[config.mk]
export PLATFORM = ihp-sg13g2
export DESIGN_NAME = goldschmidt_div_seq
export DESIGN_NICKNAME = d
export VERILOG_FILES = /design/src/rtl/goldschmidt_div_seq.sv
export SDC_FILE = /design/constraint.sdc
export NUM_CORES = 1
export LEC_CHECK = 0
export BUFFER_PORTS_ARGS = -buffer_cell sg13g2_buf_4
export CORE_MARGIN = 35
export CORE_UTILIZATION = 60
export DETAILED_ROUTE_END_ITERATION = 10
export PLACE_DENSITY = 0.86
export SKIP_LAST_GASP = 1
export SLEW_MARGIN = 20
export SYNTH_ARGS = -nofsm -noshare
export SYNTH_HDL_FRONTEND = slang
export SYNTH_SLANG_ARGS = --single-unit
[constraint.sdc]
create_clock -name clk -period 6.3 [get_ports clk]
set_clock_uncertainty 0.1 [all_clocks]
set_input_delay 0.945 -clock clk [delete_from_list [all_inputs] [get_ports clk]]
set_output_delay 0.945 -clock clk [all_outputs]
set_load 0.05 [all_outputs]
[src/rtl/goldschmidt_div_seq.sv]
// Sequential Goldschmidt divider sharing one WIDTHxWIDTH multiplier between the N and D streams.
// Define GDIV_INEXACT_EN to add the registered `inexact` output flag.
module goldschmidt_div_seq #(
  parameter int WIDTH = 16,
  parameter int ITER  = 4
) (
  input  logic             clk,
  input  logic             reset,
  input  logic             in_valid,
  output logic             in_ready,
  input  logic [WIDTH-1:0] n,
  input  logic [WIDTH-1:0] d,
  input  logic [WIDTH-1:0] ia,
  output logic             out_valid,
  input  logic             out_ready,
  output logic [WIDTH-1:0] result,
  output logic             div_zero,
`ifdef GDIV_INEXACT_EN
  output logic             inexact,
`endif
  output logic [2:0]       state_dbg
);

  localparam logic [2:0] IDLE = 3'd0;
  localparam logic [2:0] MN   = 3'd1;
  localparam logic [2:0] MD   = 3'd2;
  localparam logic [2:0] RND  = 3'd3;
  localparam logic [2:0] DONE = 3'd4;

  localparam int CW = $clog2(ITER + 1);

  logic [2:0]         state;
  logic [CW-1:0]      cnt;
  logic [WIDTH-1:0]   n_q, d_q, k_q;
  logic [2*WIDTH-1:0] p_q;

  // Rounding of the current product back to Q1.(WIDTH-1), saturating on overflow.
  logic [WIDTH-1:0] keep, rounded, rne_val, k_next, kk, mul_a, mul_b;
  logic             guard, sticky, round_up, carry, rne_sat;
  logic [2*WIDTH-1:0] product;

  always_comb begin
    keep     = p_q[2*WIDTH-2:WIDTH-1];
    guard    = p_q[WIDTH-2];
    sticky   = |p_q[WIDTH-3:0];
    round_up = guard & (sticky | keep[0]);
    {carry, rounded} = {1'b0, keep} + {{WIDTH{1'b0}}, round_up};
    rne_sat  = p_q[2*WIDTH-1] | carry;
    rne_val  = rne_sat ? {WIDTH{1'b1}} : rounded;
    k_next   = (~rne_val) + {{(WIDTH-1){1'b0}}, 1'b1};
  end

  // The first MN uses the seed; later MNs use K = 2 - D taken straight from the fresh D product.
  always_comb begin
    kk      = (cnt == '0) ? k_q : k_next;
    mul_a   = (state == MN) ? n_q : d_q;
    mul_b   = (state == MN) ? kk : k_q;
    product = (2*WIDTH)'(mul_a) * (2*WIDTH)'(mul_b);
  end

`ifdef GDIV_INEXACT_EN
  logic lost;
  always_comb lost = guard | sticky | rne_sat;
`endif

  assign in_ready  = (state == IDLE);
  assign state_dbg = state;

  // Handshakes: a transfer happens on a rising edge where valid and ready are both high;
  // out_valid/result/div_zero hold steady until that transfer.
  always_ff @(posedge clk or negedge reset) begin
    if (!reset) begin
      state     <= IDLE;
      cnt       <= '0;
      n_q       <= '0;
      d_q       <= '0;
      k_q       <= '0;
      p_q       <= '0;
      result    <= '0;
      div_zero  <= 1'b0;
      out_valid <= 1'b0;
`ifdef GDIV_INEXACT_EN
      inexact   <= 1'b0;
`endif
    end else begin
      case (state)
        IDLE: begin
          if (in_valid) begin
            n_q <= n;
            d_q <= d;
            k_q <= ia;
            cnt <= '0;
            if (d == '0) begin
              result    <= {WIDTH{1'b1}};
              div_zero  <= 1'b1;
              out_valid <= 1'b1;
`ifdef GDIV_INEXACT_EN
              inexact   <= 1'b0;
`endif
              state     <= DONE;
            end else begin
              state <= MN;
            end
          end
        end
        MN: begin
          p_q <= product;
          if (cnt != '0) begin
            d_q <= rne_val;
            k_q <= k_next;
          end
          state <= (cnt == CW'(ITER - 1)) ? RND : MD;
        end
        MD: begin
          n_q   <= rne_val;
          p_q   <= product;
          cnt   <= cnt + 1'b1;
          state <= MN;
        end
        RND: begin
          result    <= rne_val;
          div_zero  <= 1'b0;
          out_valid <= 1'b1;
`ifdef GDIV_INEXACT_EN
          inexact   <= lost;
`endif
          state     <= DONE;
        end
        DONE: begin
          if (out_ready) begin
            out_valid <= 1'b0;
            state     <= IDLE;
          end
        end
        default: begin
          out_valid <= 1'b0;
          state     <= IDLE;
        end
      endcase
    end
  end

endmodule

# Word level (Yosys, flattened, before mapping)
# Index checks and enable logic that the tools add are counted.
classes:
  add_sub_neg: 3
  reduce_logical: 14
  mux: 27
  eq_ne: 9
  multipliers: 1
  bitwise_logic: 5
ops:
  columns: ["op", "count"]
  rows:
  - ["16-bit 2-to-1 mux", 11]
  - ["16-bit one-hot mux with 2 select lines", 4]
  - ["16-bit by 16-bit multiplier with 32-bit output", 1]
  - ["16-bit by 1-bit adder with 17-bit output", 1]
  - ["16-bit by 1-bit adder with 16-bit output (second input constant)", 1]
  - ["16-bit zero test", 1]
  - ["16-bit NOT", 1]
  - ["3-bit one-hot mux with 5 select lines", 1]
  - ["14-bit OR reduction", 1]
  - ["3-bit 2-to-1 mux", 4]
  - ["3-bit by 2-bit equality test with 1-bit output (second input constant)", 3]
  - ["3-bit zero test", 2]
  - ["3-bit one-hot mux with 2 select lines", 1]
  - ["3-bit AND reduction", 2]
  - ["2-bit nonzero test", 3]
  - ["1-bit 2-to-1 mux", 4]
  - ["2-bit by 1-bit != test with 1-bit output (second input constant)", 2]
  - ["2-bit != test (second input constant)", 2]
  - ["1-bit one-hot mux with 4 select lines", 1]
  - ["2-bit AND reduction", 2]
  - ["4-bit AND reduction", 1]
  - ["3-bit by 1-bit adder with 3-bit output (second input constant)", 1]
  - ["3-bit by 1-bit equality test with 1-bit output (second input constant)", 1]
  - ["3-bit equality test (second input constant)", 1]
  - ["other kinds (6)", 7]
totals:
  ff_bits: 104
  input_bits: 52
  wordCells: 68

# Depth between registers and ports, before layout
# Gate-level depths: netlist (run 1).
depth:
  ltp_word: 11
  mapped_depth: 46

# Worst setup path after synthesis (run 1)
# No wires, ideal clock.
synth_timing:
  kind: "register to register"
  startpoint: "reg p_q[17]"
  endpoint: "reg p_q[30]"
  path_slack_ps: 929
  path_stages_with_launch: 43
  arrival_ps: 5149
  setup_time_ps: 122
  required_ps: 6078
  cell_sequence: "dfrbpq_1 buf_16 or3_1 buf_4 or4_1 a21o_1 buf_2 a221oi_1 buf_1 mux2_1 buf_2 nor3_1 xnor2_1 xnor2_1 xor2_1 xnor2_1 buf_4 mux2_1 [... 7 more ...] buf_1 o21ai_1 inv_1 o21ai_1 o21ai_1 nand4_1 o21ai_1 buf_2 a21o_2 a22oi_1 nor4_2 o21ai_1 buf_4 a21o_1 a221oi_1 o21ai_1 xnor2_1 mux2_1"
synth_via:
  elab_chain_cells: 8
synth_lines:
  columns: ["item", "line", "rtl"]
  rows:
  - ["start: declaration", "35", "logic [2*WIDTH-1:0] p_q;"]
  - ["start signal: assignment", "107", "p_q <= product;"]
  - ["start signal: assignment", "116", "p_q <= product;"]
  - ["16-bit by 1-bit adder with 17-bit output *", "47", "{carry, rounded} = {1'b0, keep} + {{WIDTH{1'b0}}, round_up};"]
  - ["1-bit OR", "48", "rne_sat = p_q[2*WIDTH-1] | carry;"]
  - ["16-bit 2-to-1 mux *", "49", "rne_val = rne_sat ? {WIDTH{1'b1}} : rounded;"]
  - ["16-bit NOT *", "50", "k_next = (~rne_val) + {{(WIDTH-1){1'b0}}, 1'b1};"]
  - ["16-bit by 1-bit adder with 16-bit output *", "50", null]
  - ["16-bit 2-to-1 mux *", "55", "kk = (cnt == '0) ? k_q : k_next;"]
  - ["16-bit 2-to-1 mux *", "57", "mul_b = (state == MN) ? kk : k_q;"]
  - ["16-bit by 16-bit multiplier with 32-bit output *", "58", "product = (2*WIDTH)'(mul_a) * (2*WIDTH)'(mul_b);"]
# Mark *: on every way between the ends. The rest lies on a longest branch, timed or not.
# A chain may end at the register's enable or synchronous reset.

# Final worst setup path (run 1)
layout_timing:
  startpoint: "reg state[0], in the netlist state_dbg[0]"
  endpoint: "reg p_q[30]"
layout_via:
  elab_chain_cells: 3
layout_lines:
  columns: ["item", "line", "rtl"]
  rows:
  - ["start: declaration", "32", "logic [2:0] state;"]
  - ["start signal: assignment", "112", "state <= (cnt == CW'(ITER - 1)) ? RND : MD;"]
  - ["3-bit by 1-bit equality test with 1-bit output", "56, 57, 86", null]
  - ["16-bit 2-to-1 mux (on tied branches)", "56, 57", null]
  - ["16-bit by 16-bit multiplier with 32-bit output", "58", null]
# Several ways; a longest one is shown, not always the timed one.

==> results_dict.tcl, run 1 <==
set metrics [dict create \
    worstMarginPinSlew_ps 566 \
    arrival_ps 6230 \
    syn_area_um2 35800 \
    drv_fanout 1 \
    cpMaxStageDelayCell "nand4_1" \
    port_buffers 73 \
    syn2layout_area_growth_pct 5.58 \
    multiInputGateArea_um2 26900 \
    grt_pass1_vias 21100 \
    timing.rr.start "state_dbg[0]$_DFFE_PN0P_" \
    drv_cap 0 \
    fp.dieArea_um2 98700 \
    ant_nets 0 \
    dp_hpwl_mm 76.6 \
    crit_path_end_kind "flop" \
    hold_depth 2 \
    numCtsBuffers 17 \
    grt-ovfl-total 0 \
    wl_mm 97.6 \
    status "complete, but fails checks" \
    diodes 0 \
    gp_congestion 0.603 \
    drtPass1Iterations 6 \
    clkSlewWorstSetupHoldPaths_ps 30 \
    initial_utilization_pct 61.6 \
    slew_violations 0 \
    row_count 63 \
    period_share_pct 97.6 \
    drc 0 \
    finalHoldViolCount 0 \
    cts_buffer_depth 2 \
    nFillCells 2946 \
    area.sequential_um2 5100 \
    worstPathRequired_ps 6380 \
    track_usage_pct 11.9 \
    insertion_delay_ps 300 \
    ys_seq_elements 104 \
    grt_first_pass_wirelength_mm 143 \
    layout_commonest_cell "nand2_1" \
    final_cell_mix "377 x nand2_1, 363 x buf_1, 295 x o21ai_1" \
    syn_inst 3130 \
    ctsHoldBuffers 0 \
    violations "max-fanout violations" \
    antenna_found_initial 0 \
    root_buffer "buf_8" \
    htreeDepth 4 \
    taps 0 \
    syn_area_per_cell_um2 11.4 \
    worstSetupPathType "reg -> reg" \
    ios 74 \
    drt_iter0_drc 2732 \
    syn_nets 3182 \
    slew_headroom_pct 77.4 \
    drive_gt1_share_pct 8.16 \
    fmax_mhz 163 \
    timing.final.crit_period_ps 6150 \
    critPathMaxStageDelay_ps 300 \
    vias 24600 \
    rr_worst_depth 37 \
    die_y_um 314 \
    numClockSinks 104 \
    vias_per_cell 7.47 \
    cts_tree "built" \
    die_w_um 314 \
    min_from "k_q[3]$_DFFE_PN0P_" \
    start_kind "flop" \
    hold_class "reg -> reg" \
    yosysSeqAreaShare_pct 14.2 \
    ys_types 40 \
    grt_max_degree 17 \
    yosys_warnings 1 \
    core_um2 58100 \
    crit_fanout 8 \
    setup_viol 0 \
    finalSetupTns_ps 0 \
    nets 3343 \
    wl_per_cell_um 29.6 \
    critPathLaunch "state_dbg[0]$_DFFE_PN0P_" \
]
==> registers in the layout, indices dropped and copies added, names as in the netlist <==
name       count
k_q           16
n_q           16
out_valid      1
d_q           16
state_dbg      3
cnt            3
result        16
p_q           32
div_zero       1
==> path summary, 6_finish.rpt <==
check | end | slack (ps)
setup / recovery | p_q[30]$_DFFE_PN0P_ | 150
min in group asynchronous | result[13]$_DFFE_PN0P_ | 720
hold reg to reg | k_q[3]$_DFFE_PN0P_ | 200
setup reg to reg | p_q[30]$_DFFE_PN0P_ | 150
hold / removal | k_q[3]$_DFFE_PN0P_ | 200
max in group asynchronous | p_q[12]$_DFFE_PN0P_ | 4160
==> worst max-delay path: cells and delay by family, from the launching register on <==
kind                      cells  cell delay (ps)
and+or+nand+nor              13             2130
AOI/OAI and AO/OA            13             1950
buffers and inverters         6              840
xor gates and xnor gates      4              670
DFF                           1              210
muxes                         1              120
==> metal layers <==
metal,vias to the layer above,routed length (um),GRT usage (%)
Metal1,11100,-,-
Metal2,11100,42900,29.4
Metal3,2271,38300,17.4
Metal4,147,15200,2.01
Metal5,-,1230,0.177
==> area by class of cell <==
cell class | count | area share [%]
Clock buffer | 17 | 1.98
Clock inverter | 8 | 0.115
Inverter | 91 | 1.32
Multi-Input combinational cell | 2563 | 71.2
Sequential cell | 104 | 13.5
Timing Repair Buffer | 514 | 11.9
==> synth_stat cells <==
master / number / area, um2
nor4_2: 11 / 240
xnor2_1: 292 / 4240
nor2b_2: 1 / 12.7
inv_2: 2 / 14.5
nand2b_1: 60 / 544
nand4_1: 65 / 708
nor3_2: 4 / 65.3
dfrbpq_1: 104 / 5090
a22oi_1: 79 / 857
and2_1: 83 / 753
dlygate4sd2_1: 2 / 29.0
a221oi_1: 107 / 1550
a21o_1: 113 / 1440
nor3_1: 65 / 590
or2_1: 44 / 399
nand2_1: 385 / 2790
nor2b_1: 34 / 308
a21oi_2: 8 / 116
and4_1: 15 / 218
or3_1: 43 / 546
nor2_2: 2 / 21.8
buf_16: 2 / 90.7
mux2_1: 49 / 889
nor4_1: 28 / 305
o21ai_1: 295 / 2680
buf_1: 220 / 1600
or3_2: 1 / 14.5
xor2_1: 86 / 1250
nor2_1: 258 / 1870
buf_2: 75 / 680
buf_8: 18 / 425
inv_1: 89 / 484
buf_4: 55 / 798
nand2_2: 1 / 10.9
a21o_2: 1 / 14.5
or4_1: 8 / 116
nand3b_1: 17 / 216
a21oi_1: 257 / 2330
nand3_1: 123 / 1120
and3_1: 28 / 356
==> cells by family (layout without fill, tap and decap cells) <==
group | after synthesis | count (layout) | share of synthesized area (%)
multiplexers | 49 | 49 | 2.48
flip-flops | 104 | 104 | 14.2
buffers and inverters | 463 | 630 | 11.5
AND/OR/NAND/NOR | 1276 | 1276 | 31.3
AO/OA/AOI/OAI | 860 | 860 | 25.1
XOR/XNOR | 378 | 378 | 15.3
==> through the flow <==
stage | area [um2] | cells | hold WS, ps | util, % | worst slack (ps)
final | 37800 | 3297 | 198 | 65.1 | 152
after global routing | 37800 | 3297 | 211 | 65.1 | -216
after CTS | 36000 | 3118 | 191 | 62.0 | 10.3
after detailed placement | 35000 | 3076 | 182 | 60.3 | -228
after global placement | 35000 | 3076 | 173 | 60.3 | 59.8
after floorplan | 35800 | 3130 | 162 | - | 929
==> timing repair <==
item,4_1_cts,5_1_grt
setup buffers,17,179
pin swaps,12,120
setup endpoints to repair,6,9
resized for setup,6,96
Power of run 1 is not shown: default switching activity piles up to over one toggle a cycle in this logic, so the estimate is an artifact.
==> run 2: changes to the inputs <==
- CELL_PAD_IN_SITES_DETAIL_PLACEMENT: default -> 0
- CELL_PAD_IN_SITES_GLOBAL_PLACEMENT: default -> 1
- CORE_UTILIZATION: 60 -> 50
- PLACE_DENSITY: 0.86 -> 0.93
==> run 2 against run 1 <==
The flow still finishes with violations (max-fanout violations). Non-clock buffer count decreased by 44. Cell count down 1.3%. Sequential cell count is the same. Critical endpoint unchanged. Worst setup slack better by 100 ps.
==> results_dict.tcl, run 2 (synthesized netlist as in run 1, its figures left out) <==
set metrics [dict create \
    drtPass1Iterations 5 \
    track_usage_pct 10.4 \
    setup_viol 0 \
    metal3_length_mm 39.9 \
    min_from "k_q[3]$_DFFE_PN0P_" \
    regMostFlops "p_q" \
    dp_hpwl_mm 78.5 \
    whs_endpoint "k_q[3]$_DFFE_PN0P_" \
    fmax_mhz 165 \
    grt_pass1_vias 20500 \
    utilization_pct 52.9 \
    r2r_end "p_q[30]$_DFFE_PN0P_" \
    crit_fanout 7 \
    slew_violations 0 \
    drv_fanout 1 \
    cpMaxStageDelayCell "xor2_1" \
    drc 0 \
    layout_commonest_cell "nand2_1" \
    timing.rr.start "p_q[17]$_DFFE_PN0P_" \
    worstPathRequired_ps 6390 \
    status "complete, but fails checks" \
    slew_headroom_pct 76.7 \
    htreeDepth 4 \
    nets 3299 \
    start_kind "flop" \
    wl_per_cell_um 29.6 \
    pre_cts_slack_ps -103 \
    worstSetupPathType "reg -> reg" \
    grt_max_degree 17 \
    finalHoldViolCount 0 \
    row_count 70 \
    antenna_found_initial 0 \
    die_y_um 338 \
    largest_reg_flops 32 \
    drive_gt1_share_pct 7.99 \
    top_layer "Metal5" \
    place_area_um2 35000 \
    drt-metal2-wl_mm 45.6 \
    design_area_um2 37400 \
    layout.cells.non_filler 3253 \
    fp.dieArea_um2 114000 \
    hold_class "reg -> reg" \
    crit_path_end_kind "flop" \
    cts_buffer_depth 2 \
    taps 0 \
    vias 23500 \
    setup_slack_ps 253 \
    ctsHoldBuffers 0 \
    root_buffer "buf_8" \
    wl_mm 96.1 \
    numCtsBuffers 17 \
    critPathMaxStageDelay_ps 250 \
    core_um2 70700 \
    arrival_ps 6130 \
    hold_depth 2 \
    diodes 0 \
    drv_cap 0 \
    port_buffers 73 \
    cts_tree "built" \
    insertion_delay_ps 300 \
    initial_utilization_pct 50.6 \
    clkSlewWorstSetupHoldPaths_ps 30 \
    ios 74 \
    crit_top_cell "xnor2_1" \
    die_w_um 338 \
    gp_congestion 0.589 \
    routed-wl-metal4_mm 9.59 \
    violations "max-fanout violations" \
    numClockSinks 104 \
    r2r_slack_ps 250 \
    grt-ovfl-total 0 \
    worstMarginPinSlew_ps 584 \
    syn2layout_area_growth_pct 4.56 \
    drt_iter0_drc 2160 \
    period_share_pct 96.0 \
    vias_per_cell 7.22 \
    timing.final.crit_period_ps 6050 \
    rr_worst_depth 37 \
    grt_first_pass_wirelength_mm 142 \
    final_cell_mix "379 x nand2_1, 319 x buf_1, 295 x o21ai_1" \
    ant_nets 0 \
    dp_cells 3074 \
]
-- run 2: changes by cell type in the layout (fill, tap and decap cells not counted), moves of 3 or more --
cell,before,now
dfrbpq_2,5,1
nor2_1,251,257
buf_4,80,85
a21oi_2,30,34
buf_8,5,2
a21oi_1,235,231
dfrbpq_1,99,103
buf_1,363,319
nor2_2,9,3
-- run 2: final cells by class --
| type | instances | area (um2) |
|---|---|---|
| Clock buffer | 17 | 749 |
| Inverter | 91 | 499 |
| Clock inverter | 8 | 43.5 |
| Sequential cell | 104 | 5100 |
| Multi-Input combinational cell | 2563 | 26900 |
| Fill cell | 4251 | 33300 |
| Timing Repair Buffer | 470 | 4160 |
-- run 2: metal layers --
metal	track usage (%)	vias to the layer above
Metal3	15.7	1570
Metal4	0.583	82
Metal2	26.1	10800
Metal5	0.265	-
Metal1	-	11100
-- run 2: stage by stage --
stage	setup TNS, ps	hold WS [ps]
after floorplan	0	162
after global placement	0	173
after detailed placement	-263	181
after CTS	0	190
after global routing	-237	197
final	0	191
-- run 2: worst max-delay path by stage --
| stage | start | endpoint | slack (ps) | depth (start not counted) |
|---|---|---|---|---|
| after floorplan | p_q[17]$_DFFE_PN0P_ | p_q[30]$_DFFE_PN0P_ | 930 | 42 |
| after detailed placement | p_q[16]$_DFFE_PN0P_ | p_q[30]$_DFFE_PN0P_ | -100 | 34 |
| after global placement | state_dbg[0]$_DFFE_PN0P_ | p_q[30]$_DFFE_PN0P_ | 80 | 32 |
| after global routing | p_q[10]$_DFFE_PN0P_ | p_q[31]$_DFFE_PN0P_ | -100 | 40 |
| after CTS | state_dbg[1]$_DFFE_PN0P_ | p_q[30]$_DFFE_PN0P_ | 6 | 36 |
| final | p_q[17]$_DFFE_PN0P_ | p_q[30]$_DFFE_PN0P_ | 250 | 37 |
-- run 2: critical path: cells and delay by family, from the launching register on --
kind | cells | cell delay [ps]
DFF | 1 | 230
and+or+nand+nor | 12 | 1830
muxes | 2 | 330
buffers and inverters | 6 | 840
AOI/OAI and AO/OA | 11 | 1540
xor gates and xnor gates | 6 | 1030
-- run 2: repair_timing --
action                                  in CTS  in global routing
endpoints found under the setup margin       4                 10
resized for setup                            3                 86
setup buffers                               18                137
pin swaps                                   10                104
endpoints found under the hold margin        0                  0
Power of run 2 is left out for the same reason.
